$ cat config.mk
export PLATFORM = ihp-sg13g2
export DESIGN_NAME = mipi_lane_deskew_ctrl_flat
export DESIGN_NICKNAME = d
export VERILOG_FILES = /design/src/rtl/mipi_lane_deskew_ctrl_if.sv /design/src/rtl/mipi_lane_deskew_ctrl.sv /design/src/flat_wrapper.sv
export SDC_FILE = /design/constraint.sdc
export NUM_CORES = 1
export LEC_CHECK = 0
export BUFFER_PORTS_ARGS = -buffer_cell sg13g2_buf_2
export CAP_MARGIN = 40
export CORE_MARGIN = 20
export CORE_UTILIZATION = 35
export CTS_BUF_LIST = sg13g2_buf_8
export CTS_CLUSTER_SIZE = 7
export DETAILED_ROUTE_END_ITERATION = 8
export GPL_TIMING_DRIVEN = 1
export PLACE_DENSITY = 0.58
export SYNTH_ARGS = -nofsm -noshare
export SYNTH_HDL_FRONTEND = slang
export SYNTH_SLANG_ARGS = --single-unit
$ cat constraint.sdc
create_clock -name clk_i -period 2.3 [get_ports clk_i]
set_clock_uncertainty 0.05 [all_clocks]
set_input_delay 0.46 -clock clk_i [delete_from_list [all_inputs] [get_ports clk_i]]
set_output_delay 0.46 -clock clk_i [all_outputs]
set_load 0.005 [all_outputs]
$ cat src/rtl/mipi_lane_deskew_ctrl_if.sv
// Lane-side bus of the two-lane deskew controller: raw lane bytes in, aligned pairs and status out.
// master = upstream byte aligners / lane merger side, slave = deskew controller.
interface mipi_lane_deskew_ctrl_if #(
    parameter int SKEW_W = 2
);
    logic              deskew_en;
    logic              lane1_valid;
    logic [7:0]        lane1_data_i;
    logic              lane2_valid;
    logic [7:0]        lane2_data_i;
    logic              align_lane_vld;
    logic [7:0]        lane1_data_o;
    logic [7:0]        lane2_data_o;
    logic              locked;
    logic              skew_err;
    logic              skew_lead;
    logic [SKEW_W-1:0] skew_val;

    modport master (
        output deskew_en, lane1_valid, lane1_data_i, lane2_valid, lane2_data_i,
        input  align_lane_vld, lane1_data_o, lane2_data_o, locked, skew_err,
               skew_lead, skew_val
    );

    modport slave (
        input  deskew_en, lane1_valid, lane1_data_i, lane2_valid, lane2_data_i,
        output align_lane_vld, lane1_data_o, lane2_data_o, locked, skew_err,
               skew_lead, skew_val
    );
endinterface

$ cat src/rtl/mipi_lane_deskew_ctrl.sv
// Two-lane MIPI RX deskew: finds the sync byte per lane, measures skew, delays the leading lane.
// Optional DESKEW_STRIP_SYNC_EN: suppress the aligned sync beat on the output.
module mipi_lane_deskew_ctrl #(
    parameter logic [7:0] SYNC_BYTE = 8'hB8,
    parameter int         MAX_SKEW  = 3,
    parameter int         SKEW_W    = 2
) (
    input logic                   clk_i,
    input logic                   reset,
    mipi_lane_deskew_ctrl_if.slave bus
);
    localparam int                DEPTH   = MAX_SKEW + 1;
    localparam logic [SKEW_W-1:0] MAX_CNT = SKEW_W'(MAX_SKEW);
`ifdef DESKEW_STRIP_SYNC_EN
    localparam bit STRIP_SYNC = 1'b1;
`else
    localparam bit STRIP_SYNC = 1'b0;
`endif

    typedef enum logic [1:0] {IDLE, HUNT, ALIGNED, ERROR} state_e;

    state_e            state_q, state_d;
    logic [SKEW_W-1:0] cnt_q, cnt_d;
    logic [SKEW_W-1:0] skew_val_q, skew_val_d;
    logic              skew_lead_q, skew_lead_d;
    logic              hunt_lead_q, hunt_lead_d;
    logic              first_q, first_d;
    logic              vld_q, vld_d;
    logic [7:0]        out1_q, out2_q;
    // Each tap entry is {valid, data}; tap[0] is the registered input.
    logic [8:0]        tap1_q [DEPTH];
    logic [8:0]        tap2_q [DEPTH];
    logic [8:0]        sel1, sel2;
    logic [SKEW_W-1:0] sel1_idx, sel2_idx;
    logic              sync1, sync2;

    assign sync1 = bus.lane1_valid && (bus.lane1_data_i == SYNC_BYTE);
    assign sync2 = bus.lane2_valid && (bus.lane2_data_i == SYNC_BYTE);

    // The leading lane is held back by the measured skew; bypass reads tap 0 on both lanes.
    always_comb begin
        sel1_idx = '0;
        sel2_idx = '0;
        if (bus.deskew_en) begin
            if (skew_lead_q) sel2_idx = skew_val_q;
            else             sel1_idx = skew_val_q;
        end
        sel1 = tap1_q[sel1_idx];
        sel2 = tap2_q[sel2_idx];
    end

    always_comb begin
        state_d     = state_q;
        cnt_d       = cnt_q;
        skew_val_d  = skew_val_q;
        skew_lead_d = skew_lead_q;
        hunt_lead_d = hunt_lead_q;
        first_d     = 1'b0;
        if (!bus.deskew_en) begin
            state_d = IDLE;
        end else begin
            unique case (state_q)
                IDLE: begin
                    if (sync1 && sync2) begin
                        state_d     = ALIGNED;
                        skew_val_d  = '0;
                        skew_lead_d = 1'b0;
                        first_d     = 1'b1;
                    end else if (sync1 || sync2) begin
                        state_d     = HUNT;
                        cnt_d       = SKEW_W'(1);
                        hunt_lead_d = sync2;
                    end
                end
                HUNT: begin
                    // Only the lagging lane's sync ends the hunt; repeats on the leader are ignored.
                    if (hunt_lead_q ? sync1 : sync2) begin
                        state_d     = ALIGNED;
                        skew_val_d  = cnt_q;
                        skew_lead_d = hunt_lead_q;
                        first_d     = 1'b1;
                    end else if (cnt_q == MAX_CNT) begin
                        state_d = ERROR;
                    end else begin
                        cnt_d = cnt_q + SKEW_W'(1);
                    end
                end
                ALIGNED: begin
                    if (!sel1[8] && !sel2[8])     state_d = IDLE;
                    else if (!sel1[8] || !sel2[8]) state_d = ERROR;
                end
                ERROR: begin
                    if (!bus.lane1_valid && !bus.lane2_valid) state_d = IDLE;
                end
                default: state_d = IDLE;
            endcase
        end

        if (bus.deskew_en)
            vld_d = (state_q == ALIGNED) && sel1[8] && sel2[8] && !(STRIP_SYNC && first_q);
        else
            vld_d = sel1[8];
    end

    always_ff @(posedge clk_i or posedge reset) begin
        if (reset) begin
            state_q     <= IDLE;
            cnt_q       <= '0;
            skew_val_q  <= '0;
            skew_lead_q <= 1'b0;
            hunt_lead_q <= 1'b0;
            first_q     <= 1'b0;
            vld_q       <= 1'b0;
            out1_q      <= '0;
            out2_q      <= '0;
            for (int i = 0; i < DEPTH; i++) begin
                tap1_q[i] <= '0;
                tap2_q[i] <= '0;
            end
        end else begin
            state_q     <= state_d;
            cnt_q       <= cnt_d;
            skew_val_q  <= skew_val_d;
            skew_lead_q <= skew_lead_d;
            hunt_lead_q <= hunt_lead_d;
            first_q     <= first_d;
            vld_q       <= vld_d;
            out1_q      <= sel1[7:0];
            out2_q      <= sel2[7:0];
            tap1_q[0]   <= {bus.lane1_valid, bus.lane1_data_i};
            tap2_q[0]   <= {bus.lane2_valid, bus.lane2_data_i};
            for (int i = 1; i < DEPTH; i++) begin
                tap1_q[i] <= tap1_q[i-1];
                tap2_q[i] <= tap2_q[i-1];
            end
        end
    end

    assign bus.align_lane_vld = vld_q;
    assign bus.lane1_data_o   = out1_q;
    assign bus.lane2_data_o   = out2_q;
    assign bus.locked         = (state_q == ALIGNED);
    assign bus.skew_err       = (state_q == ERROR);
    assign bus.skew_lead      = skew_lead_q;
    assign bus.skew_val       = skew_val_q;
endmodule

$ cat src/flat_wrapper.sv
// flat-port wrapper written by rule: the top's interface ports become plain ports
module mipi_lane_deskew_ctrl_flat 
#(
    parameter logic [7:0] SYNC_BYTE = 8'hB8,
    parameter int         MAX_SKEW  = 3,
    parameter int         SKEW_W    = 2
)
  (clk_i, reset, bus_deskew_en, bus_lane1_valid, bus_lane1_data_i, bus_lane2_valid, bus_lane2_data_i, bus_align_lane_vld, bus_lane1_data_o, bus_lane2_data_o, bus_locked, bus_skew_err, bus_skew_lead, bus_skew_val);
  mipi_lane_deskew_ctrl_if #(.SKEW_W(SKEW_W)) bus_i ();
  input logic clk_i;
  input logic reset;
  input wire logic [$bits(bus_i.deskew_en)-1:0] bus_deskew_en;
  input wire logic [$bits(bus_i.lane1_valid)-1:0] bus_lane1_valid;
  input wire logic [$bits(bus_i.lane1_data_i)-1:0] bus_lane1_data_i;
  input wire logic [$bits(bus_i.lane2_valid)-1:0] bus_lane2_valid;
  input wire logic [$bits(bus_i.lane2_data_i)-1:0] bus_lane2_data_i;
  output wire logic [$bits(bus_i.align_lane_vld)-1:0] bus_align_lane_vld;
  output wire logic [$bits(bus_i.lane1_data_o)-1:0] bus_lane1_data_o;
  output wire logic [$bits(bus_i.lane2_data_o)-1:0] bus_lane2_data_o;
  output wire logic [$bits(bus_i.locked)-1:0] bus_locked;
  output wire logic [$bits(bus_i.skew_err)-1:0] bus_skew_err;
  output wire logic [$bits(bus_i.skew_lead)-1:0] bus_skew_lead;
  output wire logic [$bits(bus_i.skew_val)-1:0] bus_skew_val;
  assign bus_i.deskew_en = bus_deskew_en;
  assign bus_i.lane1_valid = bus_lane1_valid;
  assign bus_i.lane1_data_i = bus_lane1_data_i;
  assign bus_i.lane2_valid = bus_lane2_valid;
  assign bus_i.lane2_data_i = bus_lane2_data_i;
  assign bus_align_lane_vld = bus_i.align_lane_vld;
  assign bus_lane1_data_o = bus_i.lane1_data_o;
  assign bus_lane2_data_o = bus_i.lane2_data_o;
  assign bus_locked = bus_i.locked;
  assign bus_skew_err = bus_i.skew_err;
  assign bus_skew_lead = bus_i.skew_lead;
  assign bus_skew_val = bus_i.skew_val;
  mipi_lane_deskew_ctrl #(.SYNC_BYTE(SYNC_BYTE), .MAX_SKEW(MAX_SKEW), .SKEW_W(SKEW_W)) u_core (.clk_i(clk_i), .reset(reset), .bus(bus_i));
endmodule
# Word level (Yosys, flattened, before mapping)

Cells that the tools add are included.

$add $sub $neg: 1
Order comparisons: 2
Equal/unequal tests: 16
Mux-type cells: 31
Bitwise operators: 3
Reductions and logical operators: 19

Operator list:

| operator                                                                | count |
|---|---|
| 9-bit binary-select mux with 2-bit select                               | 2 |
| 9-bit 2-to-1 mux                                                        | 4 |
| 2-bit 2-to-1 mux                                                        | 17 |
| 8-bit equality test, second input constant                              | 2 |
| 4-bit by 2-bit inequality test with 1-bit output, second input constant | 3 |
| 4-bit AND reduction                                                     | 3 |
| 2-bit one-hot mux with 2 select lines                                   | 2 |
| 2-bit one-hot mux with 4 select lines                                   | 1 |
| 1-bit logical AND                                                       | 7 |
| 2-bit equality test, second input constant                              | 3 |
| 3-bit greater-or-equal comparator, second input constant                | 2 |
| 2-bit by 1-bit inequality test with 1-bit output, second input constant | 3 |
| 2-bit inequality test, second input constant                            | 3 |
| 2-bit NOT with 3-bit output                                             | 2 |
| 6-bit AND reduction                                                     | 1 |
| 1-bit logical NOT                                                       | 4 |
| 1-bit 2-to-1 mux                                                        | 4 |
| 3-bit by 2-bit inequality test with 1-bit output, second input constant | 1 |
| 2-bit by 1-bit adder with 2-bit output, second input constant           | 1 |
| 2-bit by 1-bit equality test with 1-bit output, second input constant   | 1 |
| 2-bit logical NOT                                                       | 1 |
| 1-bit logical OR                                                        | 2 |
| 1-bit one-hot mux with 2 select lines                                   | 1 |
| 2-bit nonzero test                                                      | 1 |
| 1-bit NOT                                                               | 1 |

Bits in registers: 97
Input port bits: 21
Output and inout port bits: 22
Logic and storage cells: 88

# Depth between registers and ports, before layout

Gate-level depths: netlist of the first run.

Depth in word-level cells: 12
Mapped depth: 8
Depth with buffers taken out: 6

# Worst setup path after synthesis of the first run

No wires, ideal clock.

Kind: input-to-reg
Start: in bus_lane2_data_i[6]
End: reg u_core.skew_lead_q (netlist: u_core.bus.skew_lead)
Setup time: 0.122 ns
Arrival: 1.285 ns
Required time: 2.128 ns
Path slack: 0.842 ns
Stages: 6
Path buffers: 0
Cells stage by stage: or2_1 > nor4_2 > nand2_2 > a21o_1 > a21oi_2 > mux2_1

Cells in the longest elaborated chain, start to end: 5
Elaborated cells between the ends (all ways): 7
Those cells by class: 3 x eq/ne; 1 x mux; 3 x reduce/logical

Ends and longest elaborated chain:

| element                                                      | RTL line                                                 | text |
|---|---|---|
| start: declaration                                           | flat_wrapper.sv:16                                       | `input wire logic [$bits(bus_i.lane2_data_i)-1:0] bus_lane2_data_i;` |
| 8-bit equality test (*)                                      | mipi_lane_deskew_ctrl.sv:38                              | `assign sync2 = bus.lane2_valid && (bus.lane2_data_i == SYNC_BYTE);` |
| 1-bit logical AND (*)                                        | mipi_lane_deskew_ctrl.sv:38                              |  |
| 1-bit 2-to-1 mux / 1-bit logical AND (equally long branches) | mipi_lane_deskew_ctrl.sv:77, mipi_lane_deskew_ctrl.sv:64 |  |
| 2-bit by 1-bit inequality test with 1-bit output (no line)   | n/a                                                      |  |
| 4-bit AND reduction (no line) (*)                            | n/a                                                      |  |
| end signal: assignment                                       | mipi_lane_deskew_ctrl.sv:124                             | `skew_lead_q <= skew_lead_d;` |
| end: declaration                                             | mipi_lane_deskew_ctrl.sv:25                              | `logic skew_lead_q, skew_lead_d;` |

Every way passes the cells marked *; elsewhere a longest branch is shown, timed or not.
A chain may end at the register's enable or synchronous reset.

# Final worst setup path of the first run

Start: in bus_lane1_data_i[6]
End: reg u_core.skew_val_q[0] (netlist: u_core.bus.skew_val[0])

Cells in the longest elaborated chain, start to end: 5
Elaborated cells between the ends (all ways): 7
Those cells by class: 3 x eq/ne; 1 x mux; 3 x reduce/logical

Ends and longest elaborated chain:

| element                                                      | RTL line                                                 | text |
|---|---|---|
| start: declaration                                           | flat_wrapper.sv:14                                       | `input wire logic [$bits(bus_i.lane1_data_i)-1:0] bus_lane1_data_i;` |
| 8-bit equality test (*)                                      | mipi_lane_deskew_ctrl.sv:37                              | `assign sync1 = bus.lane1_valid && (bus.lane1_data_i == SYNC_BYTE);` |
| 1-bit logical AND (*)                                        | mipi_lane_deskew_ctrl.sv:37                              |  |
| 1-bit 2-to-1 mux / 1-bit logical AND (equally long branches) | mipi_lane_deskew_ctrl.sv:77, mipi_lane_deskew_ctrl.sv:64 |  |
| 2-bit by 1-bit inequality test with 1-bit output (no line)   | n/a                                                      |  |
| 4-bit AND reduction (no line) (*)                            | n/a                                                      |  |
| end signal: assignment                                       | mipi_lane_deskew_ctrl.sv:123                             | `skew_val_q <= skew_val_d;` |
| end: declaration                                             | mipi_lane_deskew_ctrl.sv:24                              | `logic [SKEW_W-1:0] skew_val_q, skew_val_d;` |

Marks and branches as above.

==> results.cfg, run 1 <==
[status]
status = finished, violations left
violations = fanout limit

[placed_design]
gp_congestion = 0.4905
dp_hpwl_mm = 7.082
port_buffers = 42

[yosys]
synth_area_per_cell_um2 = 25.20
syn-cell-area_um2 = 6350
yosysWarnings = 1
yosysUniqueCellTypes = 32
ys_ff_latch = 97
ys.flop_type = dfrbpq_1
seq_area_frac_synth = 0.7484
syn-instance-count = 252
syn_nets = 273

[floorplan]
placementRows = 34
nWellTaps = 0
start_util = 0.3676
fp.dieH_um = 174.7
die_area_um2 = 30520
top_level_ports = 43
die_w_um = 174.7
coreArea_um2 = 17270

[cells_and_area]
final_cell_mix = 97 x dfrbpq_1, 42 x buf_2, 25 x buf_1
nNetsFinal = 352
antennaDiodeCount = 0
final_common_cell = dfrbpq_1
final_layout_size_suffix_gt1_frac = 0.1948
area_growth_pct = 15.00

[sta]
drv_fanout = 1
rsz0062_at_grt = false
hold-worst-slack_ns = 0.1530
finalHoldViolCount = 0
setup_viol = 0
fmax_mhz = 677.1
period_share = 0.6422
layout_min_cycle_time_ns = 1.477
slew_violations = 0
maxSlewHeadroom = 0.8378
fin_tns_setup_ns = 0
tightest_slew_ns = 0.4067

[route]
ant_nets = 0
drt_first_iter_violations = 53
viasPerCell = 6.116
vias = 2104
wl_per_cell_um = 27.62
drc_errors = 0
drtPass1Iterations = 4
drt_wl_total_mm = 9.501

[clock_network]
cts_resized = 0
cts_setup_buffers = 0
clkSlewWorstSetupHoldPaths_ns = 0.03
clk_path_buf_depth = 2
cts_tree = done
insertion_delay_ns = 0.23
cts_buffers = 17
cts.sinks = 97
cts_hold_buf = 0
cts-root-buf = buf_8
htree_levels = 4

[global_route]
grt_max_degree = 17
antenna_found_initial = 0
grtUsageTotal = 0.04501
grt_overflow_total = 0
grt_pass1_vias = 2344
grt_pass1_wl_mm = 15.13

[setup_path]
critical_path_class = primary input to flop
rr_worst_depth = 5
regToRegEndpoint = u_core.bus.lane1_data_o[7]
rrSetupSlack_ns = 0.97
path_max_fanout = 3
arrival_ns = 1.53
end_kind = flop
worstPathRequired_ns = 2.36
timing.rr.start = u_core.bus.skew_lead
crit_start = bus_lane1_data_i[6]
start_kind = primary input

[power]
p_sw_w = 0.0004938
seqPwrFrac = 0.683
power_frac_comb = 0.033
internal-power_w = 0.002917
ir_drop_mv = 3.079
p_leak_nw = 664.8
swShare = 0.1448
pwr-share-clk = 0.284
powerDensity_nw_per_um2 = 467.1

[worst_hold_path]
hold_depth = 0
holdPathEnd = u_core.tap1_q[14]
hold_class = flop to flop
holdCritStartpoint = u_core.tap1_q[23]

[job]
cap_violations = 0
[critical path, stage by stage]
cell and delay (ns):
buf_2 0.06, nand2b_1 0.08, nor4_1 0.30, nand3_1 0.18, a21o_1 0.17, a21oi_2 0.11, mux2_1 0.18
[final cells by class]
class / count / area, um2
flip-flops and latches: 97 / 4752
repair buffers: 67 / 562.5
fillers: 1021 / 9970
clock buffers: 17 / 401.0
multi-input cells: 139 / 1455
clock inverters: 15 / 81.65
inverters: 9 / 50.80
[cell usage after synthesis (all sizes together) (2+ instances only)]
library cell	instances	area, um2
buf	7	94.35
or2	3	27.22
nor3	4	36.29
nand2	24	177.8
a221oi	2	29.03
inv	9	48.99
mux2	15	274.0
dfrbpq	97	4752
o21ai	13	117.9
a21o	3	38.10
nor2	7	54.43
nand3b	3	38.10
a21oi	16	150.6
nor2b	3	27.22
nand3	6	54.43
and2	14	128.8
and3	2	25.40
nor4	2	32.66
a22oi	17	184.4
nand2b	3	32.66
[registers in the layout, summed over array words and instances, names as in the netlist]
register                   count
u_core.tap1_q                 36
u_core.hunt_lead_q             1
u_core.cnt_q                   2
u_core.state_q                 2
u_core.bus.lane2_data_o        8
u_core.bus.lane1_data_o        8
u_core.bus.skew_lead           1
u_core.tap2_q                 36
u_core.bus.skew_val            2
u_core.bus.align_lane_vld      1
[worst max path at each step]
stage,slack [ns],cells past startpoint,endpoint
2_1_floorplan,0.73,1,u_core.bus.align_lane_vld
3_3_place_gp,0.59,7,u_core.hunt_lead_q
3_5_place_dp,0.57,7,u_core.bus.skew_val[0]
4_1_cts,0.81,7,u_core.bus.skew_val[0]
5_1_grt,0.73,6,u_core.bus.lane1_data_o[3]
6_report,0.82,7,u_core.bus.skew_val[0]
[layer usage]
metal | GRT usage | routed length [um]
Metal4 | 0 | 49
Metal2 | 0.1078 | 5023
Metal5 | 0 | 0
Metal3 | 0.07577 | 4428
[per-stage QoR]
step / power (W) / cell area, um2 / instances / util / setup WS, ns
finish: 0.003411 / 7303 / 344 / 0.4228 / 0.8230
global route: 0.003519 / 7303 / 344 / 0.4228 / 0.7289
CTS: 0.003445 / 7303 / 344 / 0.4228 / 0.8097
detailed placement: 0.002464 / 6820 / 312 / 0.3949 / 0.5706
global placement: 0.002463 / 6820 / 312 / 0.3949 / 0.5903
floorplan: 0.002415 / 6352 / 252 / - / 0.7345
[power groups by stage]
stage	registers, W	logic [W]	clock network [W]
after global routing	0.00234	0.000126	0.00106
after CTS	0.00233	0.000114	0.000999
after floorplan	0.00235	0.0000676	0
final	0.00233	0.000111	0.000969
after detailed placement	0.00235	0.000113	0
after global placement	0.00235	0.000114	0
[cells by family (layout without fill, tap and decap cells)]
group / count (synthesis) / in the layout / synth area share
xor+xnor: 1 / 1 / 0.002286
compound gates: 51 / 51 / 0.08191
mux: 15 / 15 / 0.04315
flops: 97 / 97 / 0.7484
buf+inv: 16 / 108 / 0.02257
simple gates: 72 / 72 / 0.1017
(Power assumes the default switching activity.)
==> inputs of run 2 (changes only) <==
Settings changed: PLACE_DENSITY 0.58 to 0.56.
Clock period 2.3 ns to 1.46 ns, I/O delays scaled along.
==> run 2 against run 1 <==
Effect of this change: the flow still finishes with violations (fanout limit); routed wire length rose by 1.7%; final area rose by 1.3%; clock power rose by 58%; register-to-register slack got worse by 0.71 ns; sequential share of layout area fell by 0.81 points; via count rose by 1.5%; final cell count rose by 3.5%; largest cell class unchanged.
==> results.cfg, run 2 (synthesis results as in run 1) <==
[floorplan]
start_util = 0.3676
die_w_um = 174.7
fp.dieH_um = 174.7
top_level_ports = 43
die_area_um2 = 30520
placementRows = 34
coreArea_um2 = 17270
nWellTaps = 0

[placed_design]
dp_hpwl_mm = 7.323
gp_congestion = 0.4835
place_inst = 324
port_buffers = 42

[setup_path]
timing.rr.start = u_core.bus.skew_val[0]
arrival_ns = 1.29
cpPeakStageDelay_ns = 0.22
rrSetupSlack_ns = 0.26
regToRegEndpoint = u_core.state_q[1]
start_kind = primary input
slowest_stage = nor4_2
critical_path_class = primary input to flop
end_kind = flop
crit_chain = buf_2, or2_1, nor4_2, buf_1, xnor2_1, nor2_1, mux2_2
rr_worst_depth = 6
path_max_fanout = 4
worstPathRequired_ns = 1.52

[clock_network]
cts_tree = done
insertion_delay_ns = 0.22
cts_buffers = 17
cts-root-buf = buf_8
cts_setup_buffers = 0
clk_path_buf_depth = 2
clkSlewWorstSetupHoldPaths_ns = 0.03
cts_resized = 0
cts.sinks = 97
htree_levels = 4
cts_hold_buf = 0

[cells_and_area]
n_fill_cell = 1038
final_common_cell = dfrbpq_1
nNetsFinal = 364
final_cell_mix = 97 x dfrbpq_1, 45 x buf_2, 34 x buf_1
final_layout_size_suffix_gt1_frac = 0.1966
reg_top3 = u_core.tap1_q: 36 flops, u_core.tap2_q: 36 flops
area_growth_pct = 16.46
antennaDiodeCount = 0
fin_cells = 356

[route]
ant_nets = 0
viasPerCell = 6.000
drt_wl_total_mm = 9.666
wl_per_cell_um = 27.15
drc_errors = 0
drt_first_iter_violations = 68
vias = 2136
drtPass1Iterations = 4

[power]
ir_drop_mv = 4.111
powerDensity_nw_per_um2 = 727.9
p_leak_nw = 654.9

[sta]
period_share = 0.8451
rsz0062_at_grt = false
setup_viol = 0
drv_fanout = 1
fin_tns_setup_ns = 0
layout_min_cycle_time_ns = 1.234
tightest_slew_ns = 0.2295
slew_violations = 0
fmax_mhz = 810.5
finalHoldViolCount = 0
hold-worst-slack_ns = 0.1102
maxSlewHeadroom = 0.9085

[global_route]
grt_pass1_vias = 2388
grt_pass1_wl_mm = 15.39
grt_overflow_total = 0
grtUsageTotal = 0.04504
grt_max_degree = 17
antenna_found_initial = 0

[status]
violations = fanout limit
status = finished, violations left

[worst_hold_path]
holdPathEnd = u_core.tap2_q[27]
holdCritStartpoint = bus_lane2_data_i[0]
hold_depth = 1
hold_class = primary input to flop

[job]
cap_violations = 0
[run 2: cell types whose count changed in the layout (fill, tap and decap cells not counted), sizes merged]
| cell | previous run | this run |
|---|---|---|
| buf | 84 | 96 |
[run 2: worst max-delay path by stage]
| stage | from | end | slack (ns) | cells after the start |
|---|---|---|---|---|
| after floorplan | reset | u_core.bus.align_lane_vld | 0.06 | 1 |
| after global placement | bus_lane1_data_i[6] | u_core.bus.skew_lead | -0.03 | 8 |
| after detailed placement | bus_lane1_data_i[6] | u_core.bus.skew_val[1] | -0.04 | 8 |
| after CTS | bus_lane1_data_i[6] | u_core.bus.skew_val[1] | 0.20 | 8 |
| after global routing | u_core.bus.skew_val[0] | u_core.state_q[1] | 0.13 | 6 |
| final | bus_lane2_data_i[6] | u_core.hunt_lead_q | 0.23 | 7 |
[run 2: worst max-delay path, delay by kind of cell]
family,cells,cell delay (ns)
buf+inv,2,0.22
mux,1,0.20
xor+xnor,1,0.12
simple gates,3,0.46
[run 2: cell type report]
cell class / count / area (um2) / area share
inverters: 9 / 50.80 / 0.006869
clock buffers: 17 / 401.0 / 0.05422
repair buffers: 79 / 655.0 / 0.08857
flip-flops and latches: 97 / 4752 / 0.6425
multi-input cells: 139 / 1455 / 0.1968
clock inverters: 15 / 81.65 / 0.01104
[run 2: stage by stage]
step | setup WS, ns | util | total power (W) | area (um2)
after floorplan | 0.06248 | - | 0.003804 | 6352
after global placement | -0.02838 | 0.4002 | 0.003884 | 6913
after detailed placement | -0.03664 | 0.4002 | 0.003888 | 6913
after CTS | 0.2006 | 0.4282 | 0.005429 | 7395
after global routing | 0.1333 | 0.4282 | 0.005548 | 7395
final | 0.2262 | 0.4282 | 0.005383 | 7395
[run 2: layer usage]
metal	vias to the layer above	routed length [um]	GRT usage
Metal4	0	68	0
Metal2	978	5269	0.1101
Metal3	8	4328	0.07407
Metal1	1150	-	-
Metal5	-	0	0
[run 2: power breakdown]
group          internal, W  switching, W
clock             0.000879      0.000650
sequential         0.00364     0.0000334
combinational    0.0000772      0.000102
==> inputs of run 3 (changes only) <==
Settings changed: ABC_AREA from default to 1.
Clock period 1.46 ns to 1.15 ns, I/O delays scaled along.
==> run 3 against run 2 <==
Effect of this change: the flow still finishes with violations (fanout limit); final cell count grew 24%; area after synthesis grew 5.3%; die area grew 4.1%; synthesized cell count grew 25%; clock power grew 28%.
==> results.cfg, run 3 <==
[floorplan]
fp.dieH_um = 178.3
nWellTaps = 0
die_w_um = 178.3
start_util = 0.3670
top_level_ports = 43
placementRows = 35
coreArea_um2 = 18230
die_area_um2 = 31770

[yosys]
yosysWarnings = 1
seq_area_frac_synth = 0.7104
syn-cell-area_um2 = 6690
post-synth-top-count-cell = dfrbpq_1
yosysUniqueCellTypes = 25
ys.flop_type = dfrbpq_1
ys_top_cells_by_count = 97 x dfrbpq_1, 40 x nand2_1, 28 x inv_1
synth_area_leaders = dfrbpq_1 71%, nand2_1 4.3%, a21oi_1 3.5%, o21ai_1 3.0%, nand3_1 2.3%
syn_nets = 337
yosysTopAreaCell = dfrbpq_1
ys_ff_latch = 97
synth_area_per_cell_um2 = 21.17
syn-instance-count = 316
yosysTopAreaCellShare = 0.7104

[worst_hold_path]
hold_depth = 1
hold_class = primary input to flop

[sta]
finalHoldViolCount = 0
drv_fanout = 1
setup_viol = 0
maxSlewHeadroom = 0.9107
rsz0062_at_grt = true
tightest_slew_ns = 0.2238
slew_violations = 0
layout_min_cycle_time_ns = 1.069
period_share = 0.9293
fmax_mhz = 935.7
fin_tns_setup_ns = 0

[status]
status = finished, violations left
violations = fanout limit

[route]
drt_wl_total_mm = 10.88
ant_nets = 0
drtPass1Iterations = 5
vias = 2549
drc_errors = 0
wl_per_cell_um = 24.55
drt_first_iter_violations = 113
viasPerCell = 5.754

[global_route]
grt_pass1_wl_mm = 17.34
grtUsageTotal = 0.04918
antenna_found_initial = 0
grt_pass1_vias = 2748
grt_overflow_total = 0
grt_max_degree = 17

[cells_and_area]
final_common_cell = dfrbpq_1
utilization = 0.4374
antennaDiodeCount = 0
reg_top3 = u_core.tap1_q: 36 flops, u_core.tap2_q: 36 flops
area_growth_pct = 19.18
final_cell_mix = 95 x dfrbpq_1, 59 x buf_2, 43 x buf_1
final_layout_size_suffix_gt1_frac = 0.2460
nNetsFinal = 451
n_fill_cell = 1102

[power]
power_frac_comb = 0.124
p_sw_w = 0.001522
pwr-share-clk = 0.245
ir_drop_mv = 11.03
total_power_w = 0.008002
powerDensity_nw_per_um2 = 1004
p_leak_nw = 682.9
swShare = 0.1902
seqPwrFrac = 0.631
internal-power_w = 0.006479

[clock_network]
clkSlewWorstSetupHoldPaths_ns = 0.03
clk_path_buf_depth = 2
cts.sinks = 97
htree_levels = 4
cts-root-buf = buf_8
cts_tree = done
cts_hold_buf = 0
insertion_delay_ns = 0.23
cts_buffers = 17

[setup_path]
critical_path_class = primary input to flop
worstPathRequired_ns = 1.19
rr_worst_depth = 7
arrival_ns = 1.11
end_kind = flop
start_kind = primary input
path_max_fanout = 4

[placed_design]
dp_hpwl_mm = 8.173
port_buffers = 42
gp_congestion = 0.4866

[job]
cap_violations = 0
-- run 3: changes by cell type in the layout (fill, tap and decap cells not counted), moves of 11 or more --
cell,delta
inv_1,+19
nand2_1,+17
buf_2,+14
mux2_1,-14
and2_1,-13
a21oi_1,+11
nand3_1,+11
-- run 3: final timing paths --
| check | slack, ns | to | start |
|---|---|---|---|
| min in group asynchronous | 0.26 | u_core.tap1_q[8] | reset |
| worst max register to register | 0.09 | u_core.bus.skew_val[0] | u_core.hunt_lead_q |
| max in group asynchronous | 0.50 | u_core.tap2_q[29] | reset |
| worst min register to register | 0.15 | u_core.tap2_q[15] | u_core.tap2_q[24] |
| worst min-delay path | 0.05 | u_core.tap2_q[32] | bus_lane2_data_i[5] |
| worst max-delay path | 0.08 | u_core.cnt_q[1] | bus_lane2_data_i[1] |
-- run 3: worst max-delay path, cell delays in order --
cell and delay [ns]:
buf_2 0.06, inv_1 0.03, nand2_1 0.07, nor2_2 0.07, nand3_1 0.20, nand2_2 0.09, nand2_1 0.06, a21oi_1 0.09
nand2_2 0.09, o21ai_1 0.12
-- run 3: metrics by stage --
step	cells	hold slack, ns	area [um2]	worst slack [ns]
final	443	0.04521	7972	0.08125
after global routing	443	0.01971	7972	-0.01646
after CTS	439	0.02900	7922	0.002232
after detailed placement	407	0.1448	7437	-0.1655
after global placement	407	0.1428	7437	-0.1277
after floorplan	316	0.1408	6695	0.1107
-- run 3: layout make-up --
| type | instances | area, um2 | share of cell area |
|---|---|---|---|
| clock inverter | 15 | 81.65 | 0.01024 |
| multi-input combinational | 179 | 1658 | 0.2080 |
| clock buffer | 17 | 401.0 | 0.05030 |
| inverter | 30 | 176.0 | 0.02208 |
| timing repair buffer | 105 | 899.9 | 0.1129 |
| sequential | 97 | 4756 | 0.5965 |
-- run 3: routing by layer --
layer	up-vias	wire length [um]	global-route usage
Metal1	1368	-	-
Metal2	1165	6176	0.1279
Metal3	16	4645	0.07494
Metal4	0	56	0
Metal5	-	0	0
-- run 3: power groups by stage --
stage | Clock, W | Combinational [W] | Sequential [W]
global route | 0.00215 | 0.00113 | 0.00508
floorplan | 0 | 0.000556 | 0.00507
CTS | 0.00201 | 0.000987 | 0.00505
detailed placement | 0 | 0.000978 | 0.00509
global placement | 0 | 0.000962 | 0.00509
finish | 0.00196 | 0.000991 | 0.00505
-- run 3: cell families after synthesis --
group | count (synthesis) | synth area share
AO/OA/AOI/OAI | 65 | 0.09705
buffers and inverters | 40 | 0.04286
flip-flops | 97 | 0.7104
AND/OR/NAND/NOR | 114 | 0.1497
-- run 3: what timing repair did --
action / in CTS / in global routing
pin swaps: 0 / 6
gates resized for setup: 1 / 8
endpoints found under the setup margin: 5 / 17
setup buffers: 0 / 4
